## config.mk

```make
export PLATFORM = ihp-sg13g2
export DESIGN_NAME = nr_div_seq_ctrl
export DESIGN_NICKNAME = d
export VERILOG_FILES = /design/src/rtl/nr_div_seq_ctrl_pkg.sv /design/src/rtl/nr_div_seq_ctrl_addsub5.sv /design/src/rtl/nr_div_seq_ctrl.sv
export SDC_FILE = /design/constraint.sdc
export NUM_CORES = 1
export LEC_CHECK = 0
export BUFFER_PORTS_ARGS = -buffer_cell sg13g2_buf_2
export CAP_MARGIN = 20
export CORE_MARGIN = 24
export CORE_UTILIZATION = 50
export DETAILED_ROUTE_END_ITERATION = 6
export HOLD_SLACK_MARGIN = 0.03
export PLACE_DENSITY = 0.81
export SYNTH_ARGS = -nofsm -noshare
export SYNTH_HDL_FRONTEND = slang
export SYNTH_SLANG_ARGS = --single-unit
```

## constraint.sdc

```tcl
create_clock -name clk -period 4.45 [get_ports clk]
set_input_delay 0.2225 -clock clk [delete_from_list [all_inputs] [get_ports clk]]
set_output_delay 0.2225 -clock clk [all_outputs]
set_load 0.05 [all_outputs]
```

## src/rtl/nr_div_seq_ctrl_pkg.sv

```systemverilog
// Shared definitions for the non-restoring division sequencer.
// Holds the default operand width and the FSM state encoding used by the
// controller. The state values are fixed so that waveforms and any external
// debug logic see IDLE=0, ITER=1, RESTORE=2, DONE=3.
package nr_div_seq_ctrl_pkg;

  localparam int N_DEFAULT = 4;

  typedef enum logic [1:0] {
    S_IDLE    = 2'd0,
    S_ITER    = 2'd1,
    S_RESTORE = 2'd2,
    S_DONE    = 2'd3
  } state_t;

endpackage

```

## src/rtl/nr_div_seq_ctrl_addsub5.sv

```systemverilog
// nr_addsub5: W-bit adder/subtractor shared by every step of the divider.
// Ports:
//   a  in  W  first operand
//   b  in  W  second operand
//   m  in  1  mode: 0 = a + b, 1 = a - b (computed as a + ~b + 1)
//   y  out W  result, wraps modulo 2^W
module nr_addsub5 #(
  parameter int W = 5
) (
  input  logic [W-1:0] a,
  input  logic [W-1:0] b,
  input  logic         m,
  output logic [W-1:0] y
);

  logic [W-1:0] b_eff;

  // Subtraction reuses the adder: invert b and feed the mode bit in as the
  // carry-in, so a single carry chain serves both operations.
  always_comb begin
    b_eff = m ? ~b : b;
    y     = a + b_eff + W'(m);
  end

endmodule

```

## src/rtl/nr_div_seq_ctrl.sv

```systemverilog
// nr_div_seq_ctrl: multi-cycle non-restoring unsigned divider X / Y.
// One shift + add/sub step per clock on a single shared (N+1)-bit unit,
// followed by one remainder-restore step.
// Ports:
//   clk          in   1    rising-edge clock
//   rst_n        in   1    asynchronous active-low reset
//   start        in   1    request, only looked at in IDLE
//   dividend     in   N    X, captured on the accepted start
//   divisor      in   N    Y, captured on the accepted start
//   busy         out  1    high in ITER, RESTORE and DONE
//   done         out  1    one-cycle pulse, results valid from here on
//   quotient     out  N    Q, held until the next accepted start
//   remainder    out  N+1  R, sign bit is always 0
//   div_by_zero  out  1    set together with done when Y == 0
module nr_div_seq_ctrl
  import nr_div_seq_ctrl_pkg::*;
#(
  parameter int N = N_DEFAULT
) (
  input  logic         clk,
  input  logic         rst_n,
  input  logic         start,
  input  logic [N-1:0] dividend,
  input  logic [N-1:0] divisor,
  output logic         busy,
  output logic         done,
  output logic [N-1:0] quotient,
  output logic [N:0]   remainder,
  output logic         div_by_zero
);

  localparam int CW = (N > 1) ? $clog2(N) : 1;

  state_t state, next_state;

  logic [N:0]    a_reg;
  logic [N-1:0]  qr;
  logic [N-1:0]  yr;
  logic [CW-1:0] cnt;

  logic [N:0] addsub_a;
  logic [N:0] addsub_y;
  logic       addsub_m;
  logic       last_iter;

  assign last_iter = (cnt == CW'(N - 1));

  // State register.
  always_ff @(posedge clk or negedge rst_n) begin
    if (!rst_n) begin
      state <= S_IDLE;
    end else begin
      state <= next_state;
    end
  end

  // Next-state logic. A zero divisor skips the iterations entirely and goes
  // straight to DONE with the saturated quotient.
  always_comb begin
    next_state = state;
    case (state)
      S_IDLE: begin
        if (start) begin
          next_state = (divisor == '0) ? S_DONE : S_ITER;
        end
      end
      S_ITER: begin
        if (last_iter) begin
          next_state = S_RESTORE;
        end
      end
      S_RESTORE: next_state = S_DONE;
      S_DONE:    next_state = S_IDLE;
      default:   next_state = S_IDLE;
    endcase
  end

  // Output and datapath-control logic. In ITER the sign of the partial
  // remainder picks add (negative) or subtract (non-negative); RESTORE
  // always adds the divisor back.
  always_comb begin
    busy     = (state != S_IDLE);
    done     = (state == S_DONE);
    addsub_m = (state == S_ITER) ? ~a_reg[N] : 1'b0;
    addsub_a = (state == S_ITER) ? {a_reg[N-1:0], qr[N-1]} : a_reg;
  end

  nr_addsub5 #(
    .W(N + 1)
  ) u_addsub (
    .a(addsub_a),
    .b({1'b0, yr}),
    .m(addsub_m),
    .y(addsub_y)
  );

  // Working registers and result registers. Results only change on the
  // edge that enters DONE; div_by_zero is also cleared when a normal
  // division is accepted so a stale flag never outlives its operands.
  always_ff @(posedge clk or negedge rst_n) begin
    if (!rst_n) begin
      a_reg       <= '0;
      qr          <= '0;
      yr          <= '0;
      cnt         <= '0;
      quotient    <= '0;
      remainder   <= '0;
      div_by_zero <= 1'b0;
    end else begin
      case (state)
        S_IDLE: begin
          if (start) begin
            if (divisor != '0) begin
              a_reg       <= '0;
              qr          <= dividend;
              yr          <= divisor;
              cnt         <= '0;
              div_by_zero <= 1'b0;
            end else begin
              quotient    <= '1;
              remainder   <= {1'b0, dividend};
              div_by_zero <= 1'b1;
            end
          end
        end
        S_ITER: begin
          a_reg <= addsub_y;
          qr    <= {qr[N-2:0], ~addsub_y[N]};
          cnt   <= cnt + CW'(1);
        end
        S_RESTORE: begin
          if (a_reg[N]) begin
            a_reg     <= addsub_y;
            remainder <= addsub_y;
          end else begin
            remainder <= a_reg;
          end
          quotient <= qr;
        end
        default: begin
        end
      endcase
    end
  end

endmodule

```

# Word-level counts from Yosys, hierarchy flattened
# Cells that the tools add are included.
# word_totals
regBits	27
out_inout_bits	12
inputBits	11
# op_classes
addsub	3
n_mux	24
n_reduce_logical	13
n_bitwise	3
n_eq_ne	8
# op_table
operator	count
2-to-1 mux 5 bit	7
2-to-1 mux 4 bit	4
case mux 4 bit (2 select lines)	2
case mux 5 bit (3 select lines)	1
AND reduction 3 bit	4
2-to-1 mux 2 bit	5
case mux 5 bit (2 select lines)	1
inequality test 2 bit, second input constant	4
case mux 2 bit (4 select lines)	1
equality test 2 bit, second input constant	3
nonzero test 2 bit	3
adder 5 x 1 -> 5 bit	1
adder 5 bit	1
inverter 4 -> 5 bit	1
logical NOT 4 bit	1
case mux 2 bit (2 select lines)	1
AND reduction 2 bit	2
nonzero test 4 bit	1
nonzero test 3 bit	1
adder 2 x 1 -> 2 bit, second input constant	1
equality test 2 x 1 -> 1 bit, second input constant	1
logical NOT 2 bit	1
2-to-1 mux 1 bit	2
inverter 1 bit	2

# Longest topological paths before layout
# Gate-level depths: netlist of run 1.
# logic_depth
ltp_word	7
depth_mapped	10

# Modules after synthesis
# Synthesis of run 1 repeated with hierarchy kept, for this count alone.
# hier_totals
cells_unflattened	206
area_unflattened_um2	3239.9
# modules_own_cells
module	seq_area_each_um2	area_per_inst_um2	n_inst	cells_per_inst
nr_div_seq_ctrl	1322.7	2427.2	1	134
nr_addsub5	0.0	812.7	1	72

# Least setup slack after synthesis of run 1
# No wires, ideal clock.
# synth_path
kind	flip-flop to flip-flop
from	register state[0]
to	register a_reg[4]
setup_slack_ns	2.855
n_path_buf	2
setup_time_ns	0.127
period_less_slack_ns	1.595
path_stages_with_launch	11
arrival_ns	1.468
cell_sequence	dfrbpq_1 > nor2b_2 > buf_8 > mux2_1 > xnor2_1 > a221oi_1 > buf_4 > o21ai_1 > a221oi_1 > o21ai_1 > a22oi_1
# synth_via
elab_chain_len	7
elab_cells_between_ends	14
cone_classes	add/sub (2); eq/ne (4); mux (5); reduce/logical (3)
# synth_rtl
element	line	source
start: declaration	nr_div_seq_ctrl.sv:34	state_t state, next_state;
start signal: assignment	nr_div_seq_ctrl.sv:53	state <= next_state;
equality test 2 x 1 -> 1 bit	nr_div_seq_ctrl.sv:84, nr_div_seq_ctrl.sv:85, nr_div_seq_ctrl.sv:110	
2-to-1 mux 1 bit	nr_div_seq_ctrl.sv:84	addsub_m = (state == S_ITER) ? ~a_reg[N] : 1'b0;
2-to-1 mux 5 bit	nr_div_seq_ctrl_addsub5.sv:21	b_eff = m ? ~b : b;
adder 5 bit	nr_div_seq_ctrl_addsub5.sv:22	y = a + b_eff + W'(m);
adder 5 x 1 -> 5 bit	nr_div_seq_ctrl_addsub5.sv:22	
2-to-1 mux 5 bit	nr_div_seq_ctrl.sv:132	if (a_reg[N]) begin
case mux 5 bit (3 select lines)	nr_div_seq_ctrl.sv:110	case (state)
end signal: assignment	nr_div_seq_ctrl.sv:127	a_reg <= addsub_y;
end signal: assignment	nr_div_seq_ctrl.sv:133	a_reg <= addsub_y;
end: declaration	nr_div_seq_ctrl.sv:36	logic [N:0] a_reg;
# Parallel ways exist; a longest one is shown, timed or not.
# A chain may end at the register's enable or synchronous reset.

# Worst setup path after layout of run 1
# Ends and elaborated chain as after synthesis.

==> impl_results.md, run 1 <==
* Status: complete, no violations
* Drt wl/cell at 23.5 um
* Worst path required time at 4.51 ns
* Sink Count at 27
* Most frequent cells in the layout: dfrbpq_1 (27), o21ai_1 (26), buf_2 (22), inv_1 (21), a21oi_1 (20)
* Final hold slack at 0.228 ns
* Pin count of the biggest net entering global routing at 9
* Ports at 23
* Area grow syn2layout at 8.59%
* Number of diodes at 0
* Crit-path max FO at 7
* RSZ-0062 raised after global routing: false
* Post-route insts no fill at 255
* #FFs+latches synth at 27
* Post-Place Cell Area at 3390 um2
* FMAX at 509 MHz
* Least-Margin Pin Slew at 0.296 ns
* Worst-path clk slew at 0.05 ns
* Nets at 267
* Drc violations at 0
* Later-pin clock latency in the skew report at 0.20 ns
* R2R setup slack at 2.49 ns
* # hold bufs at CTS at 0
* Total track usage at 0.0529
* HPWL Detailed at 4740 um
* H-tree Lvls at 2
* IO Port Bufs at 22
* Metal2 wire length at 3390 um
* CTS Buf Count at 5
* WL final at 6010 um
* Initial antenna violation count at 0
* Row count at 20
* Avg Inst Size Synth at 14.3 um2
* Hold EP: yr[2]
* Final setup vio count at 0
* Fin crit period at 1.96 ns
* CTS root buf: buf_4
* Routed vias/inst at 6.29
* Post-Syn Area at 3190 um2
* R2r worst-path depth at 9
* WHS Path Cells at 2
* Max transition margin at 0.882
* CP Capture Type: register
* Hold Crit Class: in -> reg
* Post-Syn Nets at 234
* Die area at 16400 um2
* Starting Density at 0.530
* Startpoint types: register
* Die Y at 128 um
* First-pass iteration count of the detailed router at 4
* Sequential cell area fraction in the yosys report at 0.415
* Final GP Congestion at 0.465
* Max-fanout violation count at 0
* Final worst path period share at 0.441
* Fin. max-slew vios at 0
* Tapcells inserted at 0
* R2R Path End: a_reg[4]
* Total number of yosys warnings at 1
* Synthesized instance count at 223
* Commonest non-fill, non-tap cell in the layout: dfrbpq_1
* Min-delay src: divisor[2]
* Max-cap violations at 0
* Distinct cell type count after synthesis at 30
* Worst path arrival time at 2.03 ns
* Die width at 128 um
* Via count at 1605
* CTS-repair resized insts at 0
* Core ar. at 6020 um2
* Inst Count DP at 249
* GR Overflow Total at 0
* Share of layout cells above drive strength 1 at 0.114
* Final Cell Area at 3460 um2
* Clock Tree Buf Depth at 2
* Worst Skew at 0.00625 ns
* DR iter-0 viols at 128
* Vias in the first global route at 1658
* DR WL Metal4 at 179 um
* CTS tree: done
* Postcts setup bufs at 0
* Critical Setup Path Class: reg -> reg
* First-pass GRT wire length at 9780 um
* ANT nets after route at 0
* Hold violation total from the final report at 0
* Final setup TNS at 0 ns
* Metal3 wire length at 2440 um
* Worst R2R Start: state[0]
-- worst max-delay path, stage by stage, from the launching register on --
cell	delay, ns
dfrbpq_1	0.25
nor2b_2	0.18
mux2_1	0.21
xnor2_1	0.13
a221oi_1	0.25
buf_1	0.19
o21ai_1	0.19
a221oi_1	0.22
o21ai_1	0.11
a22oi_1	0.10
-- synth_stat cells --
master | count | area, um2
dfrbpq_1 | 27 | 1320
o21ai_1 | 26 | 236
a21oi_1 | 20 | 181
inv_1 | 20 | 109
nand2_1 | 19 | 138
nor2_1 | 17 | 123
xnor2_1 | 10 | 145
a22oi_1 | 9 | 97.6
buf_1 | 9 | 65.3
nand3_1 | 7 | 63.5
a221oi_1 | 6 | 87.1
nor3_1 | 6 | 54.4
or2_1 | 6 | 54.4
mux2_1 | 5 | 90.7
nand2b_1 | 5 | 45.4
nor2b_1 | 5 | 45.4
and2_1 | 3 | 27.2
nor4_1 | 3 | 32.7
or3_1 | 3 | 38.1
xor2_1 | 3 | 43.5
a21o_1 | 2 | 25.4
and3_1 | 2 | 25.4
buf_4 | 2 | 29.0
or4_1 | 2 | 29.0
buf_2 | 1 | 9.07
buf_8 | 1 | 23.6
nand3b_1 | 1 | 12.7
nand4_1 | 1 | 10.9
nor2_2 | 1 | 10.9
nor2b_2 | 1 | 12.7
-- worst max-delay path by stage --
stage / endpoint / slack [ns] / from / cells past startpoint
finish: a_reg[4] / 2.49 / state[0] / 9
CTS: a_reg[4] / 2.52 / state[0] / 9
detailed placement: a_reg[4] / 2.56 / state[0] / 9
floorplan: a_reg[4] / 2.85 / state[0] / 10
global route: a_reg[4] / 2.31 / state[0] / 9
global placement: qr[0] / 2.61 / state[0] / 9
-- per-stage QoR --
step | setup WS, ns | util
CTS | 2.52 | 0.575
detailed placement | 2.56 | 0.562
floorplan | 2.85 | -
finish | 2.49 | 0.575
global route | 2.31 | 0.575
global placement | 2.61 | 0.562
-- cells by family after synthesis --
| kind of cell | share of synthesized area |
|---|---|
| buffers and inverters | 0.0740 |
| muxes | 0.0284 |
| AOI/OAI and AO/OA | 0.197 |
| xor gates and xnor gates | 0.0592 |
| and+or+nand+nor | 0.227 |
| DFF | 0.415 |
-- routing by layer --
metal | vias up | part of all wire | global-route usage
Metal1 | 849 | - | -
Metal2 | 725 | 0.56 | 0.142
Metal3 | 31 | 0.41 | 0.0750
Metal4 | 0 | 0.030 | 0.00259
Metal5 | - | 0 | 0
-- layout make-up --
class	count	area, um2
flip-flops and latches	27	1320
clock buffers	5	72.6
inverters	20	109
fillers	353	2560
clock inverters	1	5.44
repair buffers	39	323
multi-input cells	163	1630
Power of run 1 is left out: the tool's default activity adds up to more than one toggle a clock period on the data nets, which glitch-free logic cannot reach.
==> inputs of run 2 (changes only) <==
clock period = 2 ns   (was 4.45 ns; I/O delays follow)
==> impl_results.md, run 2 (synthesized netlist as in run 1, its figures left out) <==
* ANT nets after route at 0 (unchanged)
* Worst path arrival time at 1.82 ns (was 2.03 ns)
* First-pass GRT wire length at 10400 um (was 9780 um)
* WL final at 6330 um (was 6010 um)
* Nets at 273 (was 267)
* Worst-path clk slew at 0.05 ns (about the same)
* Area grow syn2layout at 10.0% (was 8.59%)
* # hold bufs at CTS at 0 (unchanged)
* HPWL Detailed at 4990 um (was 4740 um)
* Ports at 23 (unchanged)
* DR WL Metal4 at 351 um (was 179 um)
* Starting Density at 0.530 (unchanged)
* Highest routed layer: Metal5 (was Metal4)
* Final setup vio count at 0 (unchanged)
* Crit-path max FO at 7 (unchanged)
* Via count at 1706 (was 1605)
* Worst path required time at 2.06 ns (was 4.51 ns)
* Startpoint types: register (unchanged)
* Hold Crit Class: in -> reg (unchanged)
* Share of layout cells above drive strength 1 at 0.115 (was 0.114)
* Status: complete, no violations (unchanged)
* Metal3 wire length at 2580 um (was 2440 um)
* Sink Count at 27 (unchanged)
* CTS Buf Count at 5 (unchanged)
* FMAX at 568 MHz (was 509 MHz)
* R2r worst-path depth at 10 (was 9)
* RSZ-0062 raised after global routing: false (unchanged)
* GR Overflow Total at 0 (unchanged)
* First-pass iteration count of the detailed router at 4 (unchanged)
* Total track usage at 0.0558 (was 0.0529)
* Core ar. at 6020 um2 (unchanged)
* Tapcells inserted at 0 (unchanged)
* Layout fillers at 339 (was 353)
* Die width at 128 um (unchanged)
* Max-fanout violation count at 0 (unchanged)
* Fin crit period at 1.76 ns (was 1.96 ns)
* Initial antenna violation count at 0 (unchanged)
* Number of diodes at 0 (unchanged)
* CTS-repair resized insts at 0 (unchanged)
* Least-Margin Pin Slew at 0.253 ns (was 0.296 ns)
* Clock Tree Buf Depth at 2 (unchanged)
* Postcts setup bufs at 0 (unchanged)
* DR iter-0 viols at 121 (was 128)
* Worst Skew at 0.00206 ns (was 0.00625 ns)
* CP Capture Type: register (unchanged)
* CTS tree: done (unchanged)
* Fin. max-slew vios at 0 (unchanged)
* Critical Setup Path Class: reg -> reg (unchanged)
* Row count at 20 (unchanged)
* Final GP Congestion at 0.454 (was 0.465)
* Metal2 wire length at 3370 um (was 3390 um)
* H-tree Lvls at 2 (unchanged)
* Final worst path period share at 0.881 (was 0.441)
* Commonest non-fill, non-tap cell in the layout: dfrbpq_1 (unchanged)
* Max-cap violations at 0 (unchanged)
* Vias in the first global route at 1703 (was 1658)
* Routed vias/inst at 6.54 (was 6.29)
* Drt wl/cell at 24.2 um (was 23.5 um)
* Later-pin clock latency in the skew report at 0.19 ns (was 0.20 ns)
* IO Port Bufs at 22 (unchanged)
* WHS Path Cells at 2 (unchanged)
* Hold violation total from the final report at 0 (unchanged)
* Pin count of the biggest net entering global routing at 9 (unchanged)
* Die area at 16400 um2 (unchanged)
* Drc violations at 0 (unchanged)
* Die Y at 128 um (unchanged)
* Max transition margin at 0.899 (was 0.882)
* CTS root buf: buf_4 (unchanged)
* Most frequent cells in the layout: dfrbpq_1 (27), o21ai_1 (26), buf_2 (23), buf_1 (22), inv_1 (21) (was dfrbpq_1 (27), o21ai_1 (26), buf_2 (22), inv_1 (21), a21oi_1 (20))
* Final setup TNS at 0 ns (unchanged)
run 2: cell types whose count changed in the layout (fill, tap and decap cells not counted), sizes merged:
cell  delta
buf      +6
run 2: final timing paths:
kind | slack [ns] | startpoint | to
worst max register to register | 0.24 | state[0] | qr[0]
worst max-delay path | 0.24 | state[0] | qr[0]
min in group asynchronous | 0.12 | rst_n | state[1]
worst min register to register | 0.29 | remainder[4] | remainder[4]
max in group asynchronous | 1.33 | rst_n | remainder[0]
worst min-delay path | 0.1 | divisor[2] | yr[2]
run 2: layout make-up:
cell class                 count  area [um2]  area share
clock inverter                 1        5.44     0.00155
timing repair buffer          45         368       0.105
sequential                    27        1320       0.377
multi-input combinational    163        1630       0.465
inverter                      20         109      0.0310
clock buffer                   5        72.6      0.0207
run 2: routing by layer:
metal | vias to the layer above | track usage
Metal5 | - | 0
Metal1 | 868 | -
Metal4 | 3 | 0.00173
Metal3 | 71 | 0.0820
Metal2 | 764 | 0.147
run 2: critical path, cell delays in order, from the launching register on:
cell	delay [ns]
dfrbpq_1	0.24
nor2b_2	0.19
mux2_1	0.22
xnor2_1	0.12
a221oi_1	0.10
buf_2	0.13
buf_1	0.09
o21ai_1	0.13
nand4_1	0.14
xnor2_1	0.12
a221oi_1	0.14
run 2: metrics by stage:
stage	setup slack (ns)	std cells	instance area, um2	utilization	hold WS [ns]
after global routing	0.0958	261	3510	0.583	0.0864
after global placement	0.170	253	3410	0.567	0.272
after detailed placement	0.0764	253	3410	0.567	0.278
after CTS	0.0485	259	3490	0.580	0.0893
after floorplan	0.405	223	3190	-	0.197
final	0.238	261	3510	0.583	0.0992
Power of run 2 is left out for the same reason.
==> inputs of run 3 (changes only) <==
REMOVE_ABC_BUFFERS = 1   (was not set)
==> impl_results.md, run 3 (synthesized netlist as in run 1, its figures left out) <==
* Row count at 20 (unchanged)
* Most frequent cells in the layout: dfrbpq_1 (27), o21ai_1 (26), buf_2 (23), inv_1 (21), a21oi_1 (20) (was dfrbpq_1 (27), o21ai_1 (26), buf_2 (23), buf_1 (22), inv_1 (21))
* Via count at 1616 (was 1706)
* Final worst slack at 0.166 ns (was 0.238 ns)
* DR iter-0 viols at 143 (was 121)
* Drc violations at 0 (unchanged)
* Least-Margin Pin Slew at 0.326 ns (was 0.253 ns)
* ANT nets after route at 0 (unchanged)
* Ports at 23 (unchanged)
* Fin. max-slew vios at 0 (unchanged)
* HPWL Detailed at 4590 um (was 4990 um)
* Die Y at 128 um (unchanged)
* Pin count of the biggest net entering global routing at 9 (unchanged)
* RSZ-0062 raised after global routing: false (unchanged)
* Layout fillers at 330 (was 339)
* Register area at 1320 um2 (unchanged)
* H-tree Lvls at 2 (unchanged)
* Clock Tree Buf Depth at 2 (unchanged)
* CP Capture Type: register (unchanged)
* Max-fanout violation count at 0 (unchanged)
* CTS root buf: buf_4 (unchanged)
* First-pass iteration count of the detailed router at 4 (unchanged)
* Highest routed layer: Metal4 (was Metal5)
* Final setup TNS at 0 ns (unchanged)
* Startpoint types: register (unchanged)
* Die area at 16400 um2 (unchanged)
* Metal3 wire length at 2770 um (was 2580 um)
* Hold violation total from the final report at 0 (unchanged)
* Worst-path clk slew at 0.05 ns (about the same)
* Share of layout cells above drive strength 1 at 0.116 (was 0.115)
* Commonest non-fill, non-tap cell in the layout: dfrbpq_1 (unchanged)
* Final setup vio count at 0 (unchanged)
* Tapcells inserted at 0 (unchanged)
* First-pass GRT wire length at 9400 um (was 10400 um)
* Worst path required time at 2.07 ns (was 2.06 ns)
* Place WS at -0.00184 ns (was 0.0764 ns)
* DR WL Metal4 at 143 um (was 351 um)
* Drt wl/cell at 22.4 um (was 24.2 um)
* Nets at 270 (was 273)
* CTS tree: done (unchanged)
* Initial antenna violation count at 0 (unchanged)
* Max-cap violations at 0 (unchanged)
* CTS Buf Count at 5 (unchanged)
* Multi-input logic area at 1630 um2 (unchanged)
* Total track usage at 0.0506 (was 0.0558)
* Critical Setup Path Class: reg -> reg (unchanged)
* Starting Density at 0.530 (unchanged)
* Core ar. at 6020 um2 (unchanged)
* GR Overflow Total at 0 (unchanged)
* Status: complete, no violations (unchanged)
* Fin crit period at 1.83 ns (was 1.76 ns)
* Final GP Congestion at 0.495 (was 0.454)
* Number of diodes at 0 (unchanged)
* Crit-path max FO at 7 (unchanged)
* Worst path arrival time at 1.90 ns (was 1.82 ns)
* Metal2 wire length at 2870 um (was 3370 um)
* Die width at 128 um (unchanged)
* Vias in the first global route at 1564 (was 1703)
* Sink Count at 27 (unchanged)
* Max transition margin at 0.870 (was 0.899)
* Routed vias/inst at 6.26 (was 6.54)
* WL final at 5780 um (was 6330 um)
* FMAX at 545 MHz (was 568 MHz)
* Area grow syn2layout at 9.33% (was 10.0%)
* Final worst path period share at 0.917 (was 0.881)
* Worst Skew at 0.00922 ns (was 0.00206 ns)
* Hold Crit Class: in -> reg (unchanged)
* # hold bufs at CTS at 0 (unchanged)
* Later-pin clock latency in the skew report at 0.20 ns (was 0.19 ns)
* IO Port Bufs at 22 (unchanged)
run 3: worst max-delay path: stages (launching register included):
cell and delay [ns]:
dfrbpq_1 0.23, nor2b_2 0.22, mux2_1 0.23, xnor2_1 0.14, a221oi_1 0.15, buf_2 0.14, o21ai_1 0.16, a221oi_1 0.23
o21ai_1 0.11, a22oi_1 0.09
run 3: layout make-up:
class,count,area share
clock inverters,1,0.00156
clock buffers,5,0.0208
inverters,20,0.0312
repair buffers,42,0.0994
multi-input cells,163,0.468
flip-flops and latches,27,0.379
run 3: path summary, 6_finish.rpt:
kind | startpoint | endpoint | slack (ns) | cells past startpoint
setup / recovery | state[0] | a_reg[4] | 0.17 | 9
setup reg to reg | state[0] | a_reg[4] | 0.17 | 9
hold reg to reg | remainder[4] | remainder[4] | 0.29 | 2
hold / removal | divisor[0] | yr[0] | 0.1 | 3
max in group asynchronous | rst_n | a_reg[1] | 1.58 | 2
min in group asynchronous | rst_n | state[1] | 0.13 | 1
run 3: repair_timing:
action | CTS | global route
gates resized for setup | 0 | 0
hold endpoints to repair | 0 | 0
setup buffers | 2 | 0
setup endpoints to repair | 1 | 0
run 3: metrics by stage:
stage / utilization / cells / cell area [um2] / hold slack [ns]
5_1_grt: 0.579 / 258 / 3490 / 0.0799
3_3_place_gp: 0.563 / 250 / 3390 / 0.270
6_report: 0.579 / 258 / 3490 / 0.0957
2_1_floorplan: - / 210 / 3060 / 0.197
3_5_place_dp: 0.563 / 250 / 3390 / 0.278
4_1_cts: 0.579 / 258 / 3490 / 0.0850
run 3: layer usage:
layer   vias up  GRT usage
Metal2      721      0.121
Metal5        -          0
Metal3       35     0.0853
Metal1      860          -
Metal4        0          0
Power of run 3 is left out for the same reason.
